File: src/rtl/ntt_bf_sequencer_pkg.sv
// Shared types and constants for the NTT butterfly issue sequencer.
package ntt_bf_sequencer_pkg;

  localparam int NTT_N      = 256;
  localparam int NTT_LAYERS = 7;
  localparam int NTT_BFLY   = NTT_N / 2;

  typedef logic [7:0] ntt_addr_t;
  typedef logic [6:0] zeta_idx_t;
  typedef logic [6:0] bf_idx_t;
  typedef logic [2:0] layer_t;

  localparam logic [3:0] PE_CTRL_NTT  = 4'b0000;
  localparam logic [3:0] PE_CTRL_INTT = 4'b0001;

  typedef enum logic [1:0] {
    ST_IDLE,
    ST_ISSUE,
    ST_DRAIN,
    ST_DONE
  } seq_state_e;

  // log2 of the butterfly span for a layer: CT walks 128 down to 2, GS walks 2 up to 128.
  function automatic logic [2:0] layer_log2len(input layer_t layer, input logic inverse);
    return inverse ? (layer + 3'd1) : (3'd7 - layer);
  endfunction

endpackage

File: src/rtl/ntt_bf_sequencer_addr_gen.sv
// Combinational butterfly address and twiddle index generator.
// Maps (butterfly, layer, direction) to the pair of in-place RAM indices and the ROM index.
module ntt_addr_gen
  import ntt_bf_sequencer_pkg::*;
(
  input  bf_idx_t   bf_i,
  input  layer_t    layer_i,
  input  logic      mode_i,
  output ntt_addr_t addr0_o,
  output ntt_addr_t addr1_o,
  output zeta_idx_t zeta_idx_o
);

  logic [2:0] s;
  logic [3:0] s_p1;
  logic [7:0] len;
  logic [6:0] grp;
  logic [6:0] g;
  logic [7:0] j;
  logic [6:0] zeta;

  // Group index selects the twiddle; low bits of bf select the position inside the group.
  // The INTT twiddle 2g-1-grp is computed mod 128, which is exact because it never exceeds 127.
  always_comb begin
    s    = layer_log2len(layer_i, mode_i);
    s_p1 = {1'b0, s} + 4'd1;
    len  = 8'd1 << s;
    grp  = bf_i >> s;
    g    = 7'(8'd128 >> s);
    j    = ({1'b0, grp} << s_p1) | ({1'b0, bf_i} & (len - 8'd1));
    zeta = mode_i ? ((g << 1) - 7'd1 - grp) : (g + grp);
  end

  assign addr0_o    = j;
  assign addr1_o    = j + len;
  assign zeta_idx_o = zeta;

endmodule

File: src/rtl/ntt_bf_sequencer.sv
// Issue stage for the butterfly PE: walks one NTT/INTT pass over a 256-entry in-place RAM,
// aligns PE valid/ctrl with RAM read data and write-back addresses with PE outputs,
// and drains the PE between layers so no layer reads a word still in flight.
module ntt_bf_sequencer
  import ntt_bf_sequencer_pkg::*;
#(
  parameter int PE_LAT  = 5,
  parameter int MEM_LAT = 1
) (
  input  logic       clk,
  input  logic       rst,
  input  logic       start_i,
  input  logic       mode_i,
  input  logic       stall_i,
  output logic       busy_o,
  output logic       done_o,
  output logic       rd_en_o,
  output ntt_addr_t  rd_addr0_o,
  output ntt_addr_t  rd_addr1_o,
  output zeta_idx_t  zeta_idx_o,
  output logic       pe_valid_o,
  output logic [3:0] pe_ctrl_o,
  output logic       wr_en_o,
  output ntt_addr_t  wr_addr0_o,
  output ntt_addr_t  wr_addr1_o
);

  localparam int DLY   = MEM_LAT + PE_LAT;
  localparam int CNT_W = (DLY > 2) ? $clog2(DLY) : 1;
  localparam logic [CNT_W-1:0] DRAIN_LAST = CNT_W'(DLY - 1);

  seq_state_e       state_q;
  bf_idx_t          bf_q;
  layer_t           layer_q;
  logic [CNT_W-1:0] drain_q;
  logic             mode_q;

  ntt_addr_t        gen_addr0;
  ntt_addr_t        gen_addr1;
  zeta_idx_t        gen_zeta;

  logic             rd_en_d;
  ntt_addr_t        rd_addr0_d;
  ntt_addr_t        rd_addr1_d;
  zeta_idx_t        zeta_idx_d;
  logic [3:0]       pe_ctrl_d;

  logic [DLY-1:0]   en_pipe_q;
  ntt_addr_t        a0_pipe_q   [DLY];
  ntt_addr_t        a1_pipe_q   [DLY];
  logic [3:0]       ctrl_pipe_q [MEM_LAT];

  ntt_addr_gen u_addr_gen (
    .bf_i       (bf_q),
    .layer_i    (layer_q),
    .mode_i     (mode_q),
    .addr0_o    (gen_addr0),
    .addr1_o    (gen_addr1),
    .zeta_idx_o (gen_zeta)
  );

  // A butterfly issues in any ISSUE cycle the RAM port is free; idle outputs are forced to zero.
  always_comb begin
    rd_en_d    = (state_q == ST_ISSUE) && !stall_i;
    rd_addr0_d = rd_en_d ? gen_addr0 : '0;
    rd_addr1_d = rd_en_d ? gen_addr1 : '0;
    zeta_idx_d = rd_en_d ? gen_zeta  : '0;
    pe_ctrl_d  = '0;
    if (rd_en_d) begin
      pe_ctrl_d = mode_q ? PE_CTRL_INTT : PE_CTRL_NTT;
    end
  end

  // Pass sequencing: issue 128 butterflies, drain the PE, repeat for 7 layers, pulse done.
  always_ff @(posedge clk or negedge rst) begin
    if (!rst) begin
      state_q <= ST_IDLE;
      bf_q    <= '0;
      layer_q <= '0;
      drain_q <= '0;
      mode_q  <= 1'b0;
    end else begin
      case (state_q)
        ST_IDLE: begin
          if (start_i) begin
            state_q <= ST_ISSUE;
            mode_q  <= mode_i;
            bf_q    <= '0;
            layer_q <= '0;
            drain_q <= '0;
          end
        end
        ST_ISSUE: begin
          if (rd_en_d) begin
            bf_q <= bf_q + 7'd1;
            if (bf_q == bf_idx_t'(NTT_BFLY - 1)) begin
              state_q <= ST_DRAIN;
            end
          end
        end
        ST_DRAIN: begin
          if (drain_q == DRAIN_LAST) begin
            drain_q <= '0;
            if (layer_q == layer_t'(NTT_LAYERS - 1)) begin
              state_q <= ST_DONE;
            end else begin
              layer_q <= layer_q + 3'd1;
              state_q <= ST_ISSUE;
            end
          end else begin
            drain_q <= drain_q + 1'b1;
          end
        end
        ST_DONE: begin
          state_q <= ST_IDLE;
          layer_q <= '0;
        end
        default: state_q <= ST_IDLE;
      endcase
    end
  end

  // Delay lines: MEM_LAT taps feed the PE, DLY taps feed write-back; they shift through stalls.
  always_ff @(posedge clk or negedge rst) begin
    if (!rst) begin
      en_pipe_q <= '0;
      for (int i = 0; i < DLY; i++) begin
        a0_pipe_q[i] <= '0;
        a1_pipe_q[i] <= '0;
      end
      for (int i = 0; i < MEM_LAT; i++) begin
        ctrl_pipe_q[i] <= '0;
      end
    end else begin
      en_pipe_q    <= {en_pipe_q[DLY-2:0], rd_en_d};
      a0_pipe_q[0] <= rd_addr0_d;
      a1_pipe_q[0] <= rd_addr1_d;
      for (int i = 1; i < DLY; i++) begin
        a0_pipe_q[i] <= a0_pipe_q[i-1];
        a1_pipe_q[i] <= a1_pipe_q[i-1];
      end
      ctrl_pipe_q[0] <= pe_ctrl_d;
      for (int i = 1; i < MEM_LAT; i++) begin
        ctrl_pipe_q[i] <= ctrl_pipe_q[i-1];
      end
    end
  end

  assign busy_o     = (state_q != ST_IDLE);
  assign done_o     = (state_q == ST_DONE);
  assign rd_en_o    = rd_en_d;
  assign rd_addr0_o = rd_addr0_d;
  assign rd_addr1_o = rd_addr1_d;
  assign zeta_idx_o = zeta_idx_d;
  assign pe_valid_o = en_pipe_q[MEM_LAT-1];
  assign pe_ctrl_o  = ctrl_pipe_q[MEM_LAT-1];
  assign wr_en_o    = en_pipe_q[DLY-1];
  assign wr_addr0_o = a0_pipe_q[DLY-1];
  assign wr_addr1_o = a1_pipe_q[DLY-1];

endmodule

File: config.mk
export PLATFORM = ihp-sg13g2
export DESIGN_NAME = ntt_bf_sequencer
export DESIGN_NICKNAME = d
export VERILOG_FILES = /design/src/rtl/ntt_bf_sequencer_pkg.sv /design/src/rtl/ntt_bf_sequencer_addr_gen.sv /design/src/rtl/ntt_bf_sequencer.sv
export SDC_FILE = /design/constraint.sdc
export NUM_CORES = 1
export LEC_CHECK = 0
export BUFFER_PORTS_ARGS = -buffer_cell sg13g2_buf_4
export CORE_UTILIZATION = 44
export CTS_BUF_LIST = sg13g2_buf_4 sg13g2_buf_8 sg13g2_buf_16
export CTS_CLUSTER_DIAMETER = 30
export DETAILED_ROUTE_END_ITERATION = 10
export GPL_TIMING_DRIVEN = 0
export SYNTH_ARGS = -nofsm -noshare
export SYNTH_HDL_FRONTEND = slang
export SYNTH_SLANG_ARGS = --single-unit
File: constraint.sdc
create_clock -name clk -period 2.65 [get_ports clk]
set_input_delay 0.3975 -clock clk [delete_from_list [all_inputs] [get_ports clk]]
set_output_delay 0.3975 -clock clk [all_outputs]
set_load 0.05 [all_outputs]
== Yosys cells after proc, flatten, opt, wreduce, memory -nomap -nowiden ==
Index checks and enable logic that the tools add are counted.

* Add/subtract/negate cells: 10
* Eq/ne operators: 11
* Shifts and indexed selects: 4
* Muxes and demuxes: 22
* Bitwise logic cells: 2
* Reductions and logical operators: 12

{| class="wikitable"
|+ Operators with widths
! operator !! number
|-
| 7-bit 2-to-1 mux || 4
|-
| 8-bit 2-to-1 mux || 2
|-
| 3-bit 2-to-1 mux || 5
|-
| 7-bit one-hot mux with 2 select lines || 1
|-
| 2-bit 2-to-1 mux || 5
|-
| 3-bit one-hot mux with 3 select lines || 1
|-
| 8-bit adder || 1
|-
| 7-bit by 8-bit AND with 8-bit output || 1
|-
| 2-bit != test, second input constant || 4
|-
| 8-bit bitwise OR || 1
|-
| 2-bit one-hot mux with 4 select lines || 1
|-
| 4-bit AND reduction || 2
|-
| 1-bit by 3-bit << shifter with 8-bit output, first input constant || 1
|-
| 7-bit by 4-bit << shifter with 8-bit output || 1
|-
| 8-bit by 3-bit >> shifter with 7-bit output, first input constant || 1
|-
| 8-bit by 1-bit subtractor with 8-bit output, second input constant || 1
|-
| 7-bit by 1-bit adder with 7-bit output, second input constant || 1
|-
| 7-bit adder || 1
|-
| 7-bit == test, second input constant || 1
|-
| 7-bit by 3-bit >> shifter with 7-bit output || 1
|-
| 7-bit by 1-bit subtractor with 7-bit output, second input constant || 1
|-
| 7-bit subtractor || 1
|-
| 3-bit by 1-bit adder with 3-bit output, second input constant || 2
|-
| 3-bit == test, second input constant || 2
|-
| other kinds (14) || 19
|}

* Register bits after elaboration: 119
* Bits of input ports: 5
* Logic and storage cells: 80

== Depth between registers and ports, before layout ==
Gate-level depths: netlist (run 1).

* Depth in word-level cells: 8
* Gate-level depth with buffers: 8
* Depth with buffers taken out: 6

== Hierarchy ==
A second synthesis (run 1) with hierarchy kept.

* Cells, all modules: 518
* Area total of the unflattened synthesis: 9659.1 µm²

{| class="wikitable"
|+ By module, submodules not included
! module !! instances !! cells an instance !! area an instance (µm²) !! seq. area each (µm²)
|-
| ntt_bf_sequencer || 1 || 246 || 7067.0 || 5829.7
|-
| ntt_addr_gen || 1 || 272 || 2592.2 || 0.0
|}

== Least setup slack after synthesis (run 1) ==
No wires, ideal clock.

* Kind: input -> output
* From: in stall_i
* To: out rd_addr0_o[3]
* Data arrival time: 1.373 ns
* Data required time: 2.253 ns
* Path slack: 0.879 ns
* Cell stages on the path: 6
* Cells stage by stage: or2_1 buf_2 inv_1 buf_2 nand3_1 o21ai_1

* Cells in the longest elaborated chain, start to end: 3

{| class="wikitable"
|+ Ends and longest elaborated chain
! element !! RTL line !! RTL
|-
| start: declaration || ntt_bf_sequencer.sv:14 || <nowiki>input logic stall_i,</nowiki>
|-
| 1-bit logical NOT || ntt_bf_sequencer.sv:64 || <nowiki>rd_en_d = (state_q == ST_ISSUE) && !stall_i;</nowiki>
|-
| 1-bit logical AND || ntt_bf_sequencer.sv:64 ||
|-
| named net rd_en_o || ntt_bf_sequencer.sv:17 || <nowiki>output logic rd_en_o,</nowiki>
|-
| 8-bit 2-to-1 mux || ntt_bf_sequencer.sv:65 || <nowiki>rd_addr0_d = rd_en_d ? gen_addr0 : '0;</nowiki>
|-
| end: declaration || ntt_bf_sequencer.sv:18 || <nowiki>output ntt_addr_t rd_addr0_o,</nowiki>
|}

The timed path passes the listed nets, and every way through them passes these cells.

== Worst setup path in the final report (run 1) ==
* From: reg layer_q[1]
* To: out rd_addr0_o[4]

* Cells in the longest elaborated chain, start to end: 7
* Elaborated cells between the ends (all ways): 11
* Classes of those cells: add/sub: 4; shift: 3; mux: 2; bitwise: 2

{| class="wikitable"
|+ Ends and longest elaborated chain
! element !! RTL line !! RTL
|-
| start: declaration || ntt_bf_sequencer.sv:34 || <nowiki>layer_t layer_q;</nowiki>
|-
| start signal: assignment || ntt_bf_sequencer.sv:107 || <nowiki>layer_q <= layer_q + 3'd1;</nowiki>
|-
| 3-bit subtractor / 3-bit by 1-bit adder with 3-bit output (equally long branches) || ntt_bf_sequencer_pkg.sv:25 || <nowiki>return inverse ? (layer + 3'd1) : (3'd7 - layer);</nowiki>
|-
| 3-bit 2-to-1 mux * || ntt_bf_sequencer_pkg.sv:25 ||
|-
| 1-bit by 3-bit << shifter with 8-bit output || ntt_bf_sequencer_addr_gen.sv:27 || <nowiki>len = 8'd1 << s;</nowiki>
|-
| 8-bit by 1-bit subtractor with 8-bit output || ntt_bf_sequencer_addr_gen.sv:30 || <nowiki>j = ({1'b0, grp} << s_p1) | ({1'b0, bf_i} & (len - 8'd1));</nowiki>
|-
| 7-bit by 8-bit AND with 8-bit output || ntt_bf_sequencer_addr_gen.sv:30 ||
|-
| 8-bit bitwise OR * || ntt_bf_sequencer_addr_gen.sv:30 ||
|-
| 8-bit 2-to-1 mux * || ntt_bf_sequencer.sv:65 ||
|}

Mark *: on every way between the ends. The rest lies on a longest branch, timed or not.

==> results.cfg, run 1 <==
[cells_and_area]
area.growth.synth_to_final_pct = 29.96
final_nets = 575
stdcell_area_um2 = 11290
layout-drive-gt1-share_pct = 20.10
layout_commonest_cell = dfrbpq_1
num_antenna_cells = 0
final_cell_mix = dfrbpq_1 (119), buf_1 (74), buf_4 (50)
fin_util_pct = 59.18
final_cells = 577

[clock_tree]
cts_hold_buf = 0
cts_max_path_buffers = 3
cts_made_buffers = 49
cts_tree = done
cts_root_buffer = buf_8
clk_latency_ps = 360
clk_pin_slew_ps = 20
clock_sinks = 119
h-tree-depth = 5

[floorplanning]
rows = 36
core_um2 = 19070
start_util_pct = 45.54
io_pins = 53
dieArea_um2 = 30800
die_y_um = 175.5
taps = 0
die_w_um = 175.5

[route]
dr.pass1.iters = 5
wl_per_cell_um = 27.50
viasPerCell = 6.312
dr_total_vias = 3642
drc_errors = 0
drt-total-wl_um = 15870
drtIter0Drc = 320
antenna_left = 0

[critical_path]
startpoint_type = flop
crit_path_end_kind = primary output
path_class = flop to primary output
worst_ep_required_time_ps = 2250
arrival_ps = 2090
cp_max_fo = 8

[yosys]
synth_top_cell_by_area = dfrbpq_1
synth_ff_type = dfrbpq_1
syn_area_um2 = 8686
yosys_warnings = 1
syn_area_per_cell_um2 = 20.48
seq_area_frac_synth_pct = 67.12
yosys-top-cells-area = dfrbpq_1 (67%), o21ai_1 (4.5%), a21oi_1 (3.3%), buf_1 (2.7%), nor2_1 (2.6%)
synth_cell_types = 33
synth_top_area_share_pct = 67.12
syn_inst = 424
ys_ff_latch = 119

[sta]
tightest_slew_ps = 314.0
drv_fanout = 1
setup_violations = 0
holdWs_ps = 179.6
slew_headroom_pct = 87.48
rsz0062_at_grt = false
fin_skew_ps = 14.16
period_share_pct = 94.03
fin_setup_tns_ps = 0
fmaxAchievable_mhz = 401.3
period_needed_ps = 2492
hold_viol = 0
slew_violations = 0
setup_ws_ps = 158.3

[global_route]
first_global_vias = 3593
grt_max_degree = 17
overflow = 0
grt.total_usage_pct = 7.317
antenna_found_initial = 0
grt_pass1_wl_um = 25450

[power_and_ir_drop]
p_total_mw = 6.247
power_density_nw_per_um2 = 553.5
leakage_nw = 581.1
ir_worst_vdd_mv = 6.101

[placed_design]
place_inst = 519
place_congestion = 0.5346
port_buffers = 49
place_area_um2 = 9731
pre_cts_ws_ps = 460.1
hpwlAfterDp_um = 11200

[outcome]
violations = fanout limit
status = finished with violations

[hold_path]
hold_class = flop to flop

[job]
drv_cap = 0
-- worst paths after layout --
kind                       depth (start not counted)  slack, ps          start       endpoint
min in group asynchronous                          2        480            rst        bf_q[5]
max reg2reg                                        9        920     layer_q[0]  a1_pipe_q[41]
min reg2reg                                        0        180  a1_pipe_q[39]  a1_pipe_q[31]
max                                               10        160     layer_q[1]  rd_addr0_o[4]
max in group asynchronous                          4       1720            rst  a1_pipe_q[46]
min                                                0        180  a1_pipe_q[39]  a1_pipe_q[31]
-- timing repair --
item,CTS,global route
setup buffers,0,0
setup endpoints to repair,0,3
gates resized for setup,0,2
-- worst max-delay path, cell delays in order, from the launching register on --
cell	delay, ps
dfrbpq_1	240
buf_2	120
buf_1	170
buf_2	140
buf_1	170
nand2_1	160
or2_1	140
nand4_1	50
o21ai_1	70
a221oi_1	260
buf_4	210
-- synth_stat cells (all sizes together), types with 5 or more instances --
library cell,instances
nand2b,14
o21ai,43
or2,6
nor2,31
mux2,5
buf,43
xnor2,6
a22oi,18
a21oi,32
a221oi,5
inv,21
nand3,14
a21o,5
dfrbpq,119
nor2b,11
nand2,26
-- layer usage --
metal | wire [um] | up-vias | part of all wire (%) | track usage (%)
Metal4 | 1415 | 21 | 8.9 | 0.7770
Metal2 | 8016 | 1554 | 51 | 19.32
Metal5 | 120 | - | 0.76 | 0
Metal3 | 6313 | 230 | 40 | 10.30
Metal1 | - | 1837 | - | -
-- final cells by class --
class | instances | area [um^2]
Fill cell | 952 | 7786
Sequential cell | 119 | 5830
Multi-Input combinational cell | 240 | 2380
Clock buffer | 49 | 1504
Timing Repair Buffer | 93 | 1034
Buffer | 43 | 352.0
Inverter | 21 | 116.1
Clock inverter | 9 | 48.99
Tie cell | 3 | 21.77
-- sequential cells by signal, summed over array words and instances, names as in the netlist --
register and count:
a0_pipe_q 40, a1_pipe_q 40, wr_addr0_o 8, wr_addr1_o 8
bf_q 7, en_pipe_q 6, drain_q 3, layer_q 3
state_q 2, mode_q 1, pe_ctrl_o 1
-- power breakdown --
| part | total (mW) | internal (mW) | switching (mW) |
|---|---|---|---|
| sequential | 2.93 | 2.87 | 0.0551 |
| clock | 2.49 | 1.79 | 0.700 |
| combinational | 0.824 | 0.292 | 0.532 |
-- logic make-up (layout without fill, tap and decap cells) --
group           after synthesis  count (layout)  share of synthesized area, %
mux                           8               8                         2.361
other cells                   1               3                       0.08357
simple gates                122             122                         12.22
xor+xnor                      7               7                         1.170
flops                       119             119                         67.12
compound gates              103             103                         11.65
buf+inv                      64             215                         5.390
No activity file was read; power rests on OpenSTA's default activity.
==> run 2, diff against run 1 <==
--- a/config.mk
+++ b/config.mk
@@ -9,8 +9,10 @@
 export CORE_UTILIZATION = 44
 export CTS_BUF_LIST = sg13g2_buf_4 sg13g2_buf_8 sg13g2_buf_16
 export CTS_CLUSTER_DIAMETER = 30
+export CTS_CLUSTER_SIZE = 7
 export DETAILED_ROUTE_END_ITERATION = 10
 export GPL_TIMING_DRIVEN = 0
+export SETUP_SLACK_MARGIN = 0.4
 export SYNTH_ARGS = -nofsm -noshare
 export SYNTH_HDL_FRONTEND = slang
 export SYNTH_SLANG_ARGS = --single-unit
==> results.cfg, run 2 (synthesis results as in run 1) <==
[hold_path]
holdPathStages = 0
hold_class = flop to flop

[floorplanning]
core_um2 = 19070
start_util_pct = 45.54
rows = 36
die_y_um = 175.5
io_pins = 53
die_w_um = 175.5
dieArea_um2 = 30800
taps = 0

[critical_path]
worst_r2r_path_depth = 22
arrival_ps = 1790
cp_max_fo = 8
path_class = flop to primary output
startpoint_type = flop
crit_path_end_kind = primary output
worst_ep_required_time_ps = 2250

[route]
viasPerCell = 6.292
wl_metal3_um = 6445
wl_per_cell_um = 27.05
top_layer_used = Metal5
wl_metal2_um = 8294
dr_total_vias = 3832
dr.pass1.iters = 4
drtIter0Drc = 257
drt-total-wl_um = 16470
antenna_left = 0
drc_errors = 0
route.metal4.wl_um = 1611

[cells_and_area]
num_antenna_cells = 0
final_nets = 607
area.growth.synth_to_final_pct = 34.64
top_regs = a0_pipe_q: 40 flops, a1_pipe_q: 40 flops
final_cell_mix = dfrbpq_1 (117), buf_1 (92), buf_4 (55)
fin_util_pct = 61.31
layout_commonest_cell = dfrbpq_1
layout-drive-gt1-share_pct = 23.48

[sta]
hold_viol = 0
drv_fanout = 1
period_needed_ps = 2184
rsz0062_at_grt = true
fin_skew_ps = 15.60
tightest_slew_ps = 312.7
setup_violations = 0
slew_headroom_pct = 87.53
slew_violations = 0
holdWs_ps = 178.1
fin_setup_tns_ps = 0
fmaxAchievable_mhz = 458.0
period_share_pct = 82.40

[global_route]
first_global_vias = 3679
overflow = 0
grt_pass1_wl_um = 26040
grt_max_degree = 17
antenna_found_initial = 0
grt.total_usage_pct = 7.461

[power_and_ir_drop]
ir_worst_vdd_mv = 7.197
leakage_nw = 566.9
power_density_nw_per_um2 = 539.9

[outcome]
status = finished with violations
violations = fanout limit

[job]
drv_cap = 0

[clock_tree]
clk_latency_ps = 370
cts_made_buffers = 49
cts_hold_buf = 0
cts_tree = done
clock_sinks = 119
h-tree-depth = 5
cts_root_buffer = buf_8
cts_max_path_buffers = 3
clk_pin_slew_ps = 20

[placed_design]
place_congestion = 0.5346
port_buffers = 49
hpwlAfterDp_um = 11200
[run 2: path summary, 6_finish.rpt]
kind	startpoint	endpoint	slack, ps
worst max-delay path	layer_q[0]	rd_addr0_o[7]	470
min in group asynchronous	rst	bf_q[5]	480
worst min-delay path	a1_pipe_q[39]	a1_pipe_q[31]	180
worst max register to register	layer_q[0]	a1_pipe_q[47]	480
worst min register to register	a1_pipe_q[39]	a1_pipe_q[31]	180
max in group asynchronous	rst	a1_pipe_q[37]	1730
[run 2: layout make-up]
cell class | count | area [um^2]
inverters | 21 | 121.6
clock buffers | 49 | 1504
fillers | 916 | 7379
clock inverters | 9 | 48.99
multi-input cells | 240 | 2420
plain buffers | 43 | 372.0
repair buffers | 125 | 1372
flip-flops and latches | 119 | 5833
tie cells | 3 | 21.77
[run 2: stage by stage]
stage | instances | total power [mW] | setup slack (ps) | area (um^2)
floorplan | 426 | 3.450 | 879.0 | 8700
global placement | 475 | 3.721 | 820.4 | 9411
detailed placement | 519 | 3.765 | 460.1 | 9731
CTS | 595 | 6.309 | 377.4 | 11480
global route | 609 | 6.535 | 338.6 | 11690
finish | 609 | 6.313 | 466.5 | 11690
[run 2: routing by layer]
layer | track usage, % | vias up
Metal1 | - | 1896
Metal2 | 19.78 | 1646
Metal3 | 10.42 | 267
Metal4 | 0.8210 | 23
Metal5 | 0 | -
[run 2: power by group]
group | switching (mW) | internal [mW]
Sequential | 0.0551 | 2.87
Combinational | 0.552 | 0.332
Clock | 0.705 | 1.80
[run 2: timing repair]
action,in CTS,in global routing
setup endpoints to repair,22,18
setup buffers,18,14
resized for setup,18,23
pin swaps,6,6
[run 2: critical path, stage by stage, from the launching register on]
cell and delay, ps:
dfrbpq_2 190, buf_4 90, buf_4 110, nor2b_2 40, xnor2_1 70, buf_2 120, mux4_1 170, o21ai_1 120
nand2b_2 90, buf_1 80, o21ai_1 160, buf_4 180
==> run 3, diff against run 2 <==
--- a/config.mk
+++ b/config.mk
@@ -5,6 +5,7 @@
 export SDC_FILE = /design/constraint.sdc
 export NUM_CORES = 1
 export LEC_CHECK = 0
+export ABC_AREA = 1
 export BUFFER_PORTS_ARGS = -buffer_cell sg13g2_buf_4
 export CORE_UTILIZATION = 44
 export CTS_BUF_LIST = sg13g2_buf_4 sg13g2_buf_8 sg13g2_buf_16
@@ -12,6 +13,7 @@
 export CTS_CLUSTER_SIZE = 7
 export DETAILED_ROUTE_END_ITERATION = 10
 export GPL_TIMING_DRIVEN = 0
+export PLACE_DENSITY = 0.68
 export SETUP_SLACK_MARGIN = 0.4
 export SYNTH_ARGS = -nofsm -noshare
 export SYNTH_HDL_FRONTEND = slang
==> constraint.sdc (replaced) <==
create_clock -name clk -period 1.87 [get_ports clk]
set_input_delay 0.2805 -clock clk [delete_from_list [all_inputs] [get_ports clk]]
set_output_delay 0.2805 -clock clk [all_outputs]
set_load 0.05 [all_outputs]
==> results.cfg, run 3 <==
[route]
dr_total_vias = 3543
drt-total-wl_um = 14970
antenna_left = 0
viasPerCell = 5.827
drc_errors = 0
wl_per_cell_um = 24.62
drtIter0Drc = 226
dr.pass1.iters = 4

[hold_path]
holdPathStages = 4
min-delay-start = stall_i
hold_class = input pin to flop

[clock_tree]
clk_latency_ps = 550
clock_sinks = 119
cts_max_path_buffers = 3
h-tree-depth = 5
cts_made_buffers = 49
clk_pin_slew_ps = 40
cts_tree = done
cts_root_buffer = buf_4

[critical_path]
crit_path_top_delay_cell = dfrbpq_2
path_common_cell = nand2_2
r2r_start = layer_q[0]
crit_path_end_kind = primary output
path_class = flop to primary output
startpoint_type = flop
path_cells = nand2_2 > buf_2 > a21oi_2 > nand2_2 > nand2_2 > buf_8 > nand3_1 > nand3_1 > nand3_1 > nand2_1 > nand2_1 > nand2_2 > nand2_2 > nand2_2 > buf_8
critPathTopFamily = simple AND/OR/NAND/NOR gates
worst_ep_required_time_ps = 1590
cp_num_cells = 15
crit_buf_inv = 3
critPathMaxStageDelay_ps = 200
timing.critical_path.from = layer_q[0]
cp_max_fo = 6
worst_r2r_path_depth = 14
arrival_ps = 2100

[global_route]
overflow = 0
grt_pass1_wl_um = 22370
grt.total_usage_pct = 6.784
first_global_vias = 3348
grt_max_degree = 17
antenna_found_initial = 0

[power_and_ir_drop]
p_comb_share_pct = 26.3
p_switching_mw = 2.536
ir_worst_vdd_mv = 11.78
p_clk_share_pct = 28.0
internal_power_mw = 7.433
p_seq_share_pct = 45.7
power_density_nw_per_um2 = 866.6
leakage_nw = 516.7
swShare_pct = 25.43

[sta]
holdWs_ps = 17.78
period_needed_ps = 2383
tightest_slew_ps = 329.4
setup_violations = 21
slew_violations = 0
fmaxAchievable_mhz = 419.6
fin_skew_ps = 8.316
drv_fanout = 1
slew_headroom_pct = 86.86
setup_ws_ps = -513.1
period_share_pct = 127.4
hold_viol = 0
rsz0062_at_grt = true

[yosys]
synth_commonest_cells = dfrbpq_1 (119), nand2_1 (70), inv_1 (39)
syn_area_per_cell_um2 = 19.87
syn_inst = 408
seq_area_frac_synth_pct = 71.90
synth_top_cell_by_area = dfrbpq_1
synth_cell_types = 22
yosys-top-cells-area = dfrbpq_1 (72%), nand2_1 (6.3%), nand3_1 (3.5%), nor2_1 (3.4%), o21ai_1 (2.8%)
synth_ff_type = dfrbpq_1
synth_top_area_share_pct = 71.90
syn_area_um2 = 8109
post-synth-top-count-cell = dfrbpq_1
ys_ff_latch = 119
yosys_warnings = 1

[placed_design]
hpwlAfterDp_um = 9391
port_buffers = 49
place_area_um2 = 9166
pre_cts_ws_ps = -230.3
place_congestion = 0.5130

[cells_and_area]
area.growth.synth_to_final_pct = 41.87
final_cell_mix = dfrbpq_1 (115), buf_1 (88), buf_4 (59)
stdcell_area_um2 = 11500
layout_commonest_cell = dfrbpq_1
top_regs = a0_pipe_q: 40 flops, a1_pipe_q: 40 flops
fin_util_pct = 64.24
final_nets = 605
layout-drive-gt1-share_pct = 34.21
num_antenna_cells = 0

[floorplanning]
start_util_pct = 45.28
io_pins = 53
rows = 35
die_y_um = 170.8
die_w_um = 170.8
core_um2 = 17910
taps = 0
dieArea_um2 = 29160

[outcome]
violations = fanout limit, setup timing
status = finished with violations

[job]
drv_cap = 0
run 3: cell types whose count changed after synthesis, sizes merged, moves of 12 or more:
cell    previous run  this run
o21ai             43        25
nand3             14        31
buf               43        25
nand2             26        75
inv               21        44
a22oi             18         2
nor2              31        43
nand2b            14         2
run 3: timing repair:
item	4_1_cts	5_1_grt
endpoints found under the setup margin	43	38
endpoints found under the hold margin	1	0
pin swaps	17	30
setup buffers	35	24
gates resized for setup	83	28
hold buffers	1	0
run 3: path summary, 6_finish.rpt:
path / slack, ps / endpoint
worst max-delay path: -510 / rd_addr1_o[2]
worst min-delay path: 20 / state_q[1]
worst max register to register: 240 / a1_pipe_q[45]
worst min register to register: 190 / a1_pipe_q[28]
max in group asynchronous: 1200 / a0_pipe_q[14]
min in group asynchronous: 330 / a0_pipe_q[36]
run 3: area by class of cell:
type                       count  area (um^2)
sequential                   119         5837
multi-input combinational    219         2043
fill                         795         6405
clock inverter                10        54.43
buffer                        25        219.5
clock buffer                  49         1205
tie                            3        21.77
inverter                      44        306.6
timing repair buffer         139         1816
run 3: through the flow:
step | TNS [ps] | std cells | power, mW
2_1_floorplan | 0 | 410 | 5.860
3_3_place_gp | -13.18 | 459 | 6.430
3_5_place_dp | -2785 | 489 | 6.538
4_1_cts | -6059 | 584 | 9.758
5_1_grt | -11030 | 608 | 10.37
6_report | -8849 | 608 | 9.969
run 3: per-layer routing:
layer	global-route usage, %	up-vias	routed length (um)
Metal5	0	-	13
Metal3	9.027	217	5330
Metal4	0.3281	4	1207
Metal1	-	1786	-
Metal2	18.94	1536	8419
run 3: kinds of logic after synthesis:
family                 after synthesis  synth area share (%)
other                                1               0.08951
buffers and inverters               69                 5.393
AO/OA/AOI/OAI                       49                 5.571
flip-flops                         119                 71.90
AND/OR/NAND/NOR                    167                 16.51
XOR/XNOR                             3                0.5370
run 3: worst reg2reg max path: cells and delay by family (launching register included):
| kind | cells | stage delay [ps] |
|---|---|---|
| simple gates | 10 | 940 |
| flops | 1 | 200 |
| compound gates | 1 | 100 |
| buf+inv | 3 | 270 |
run 3: power groups by stage:
stage | logic [mW] | registers [mW] | clock network, mW
finish | 2.62 | 4.56 | 2.79
global placement | 1.86 | 4.57 | 0
floorplan | 1.28 | 4.58 | 0
CTS | 2.37 | 4.56 | 2.83
global route | 2.80 | 4.60 | 2.98
detailed placement | 1.94 | 4.60 | 0
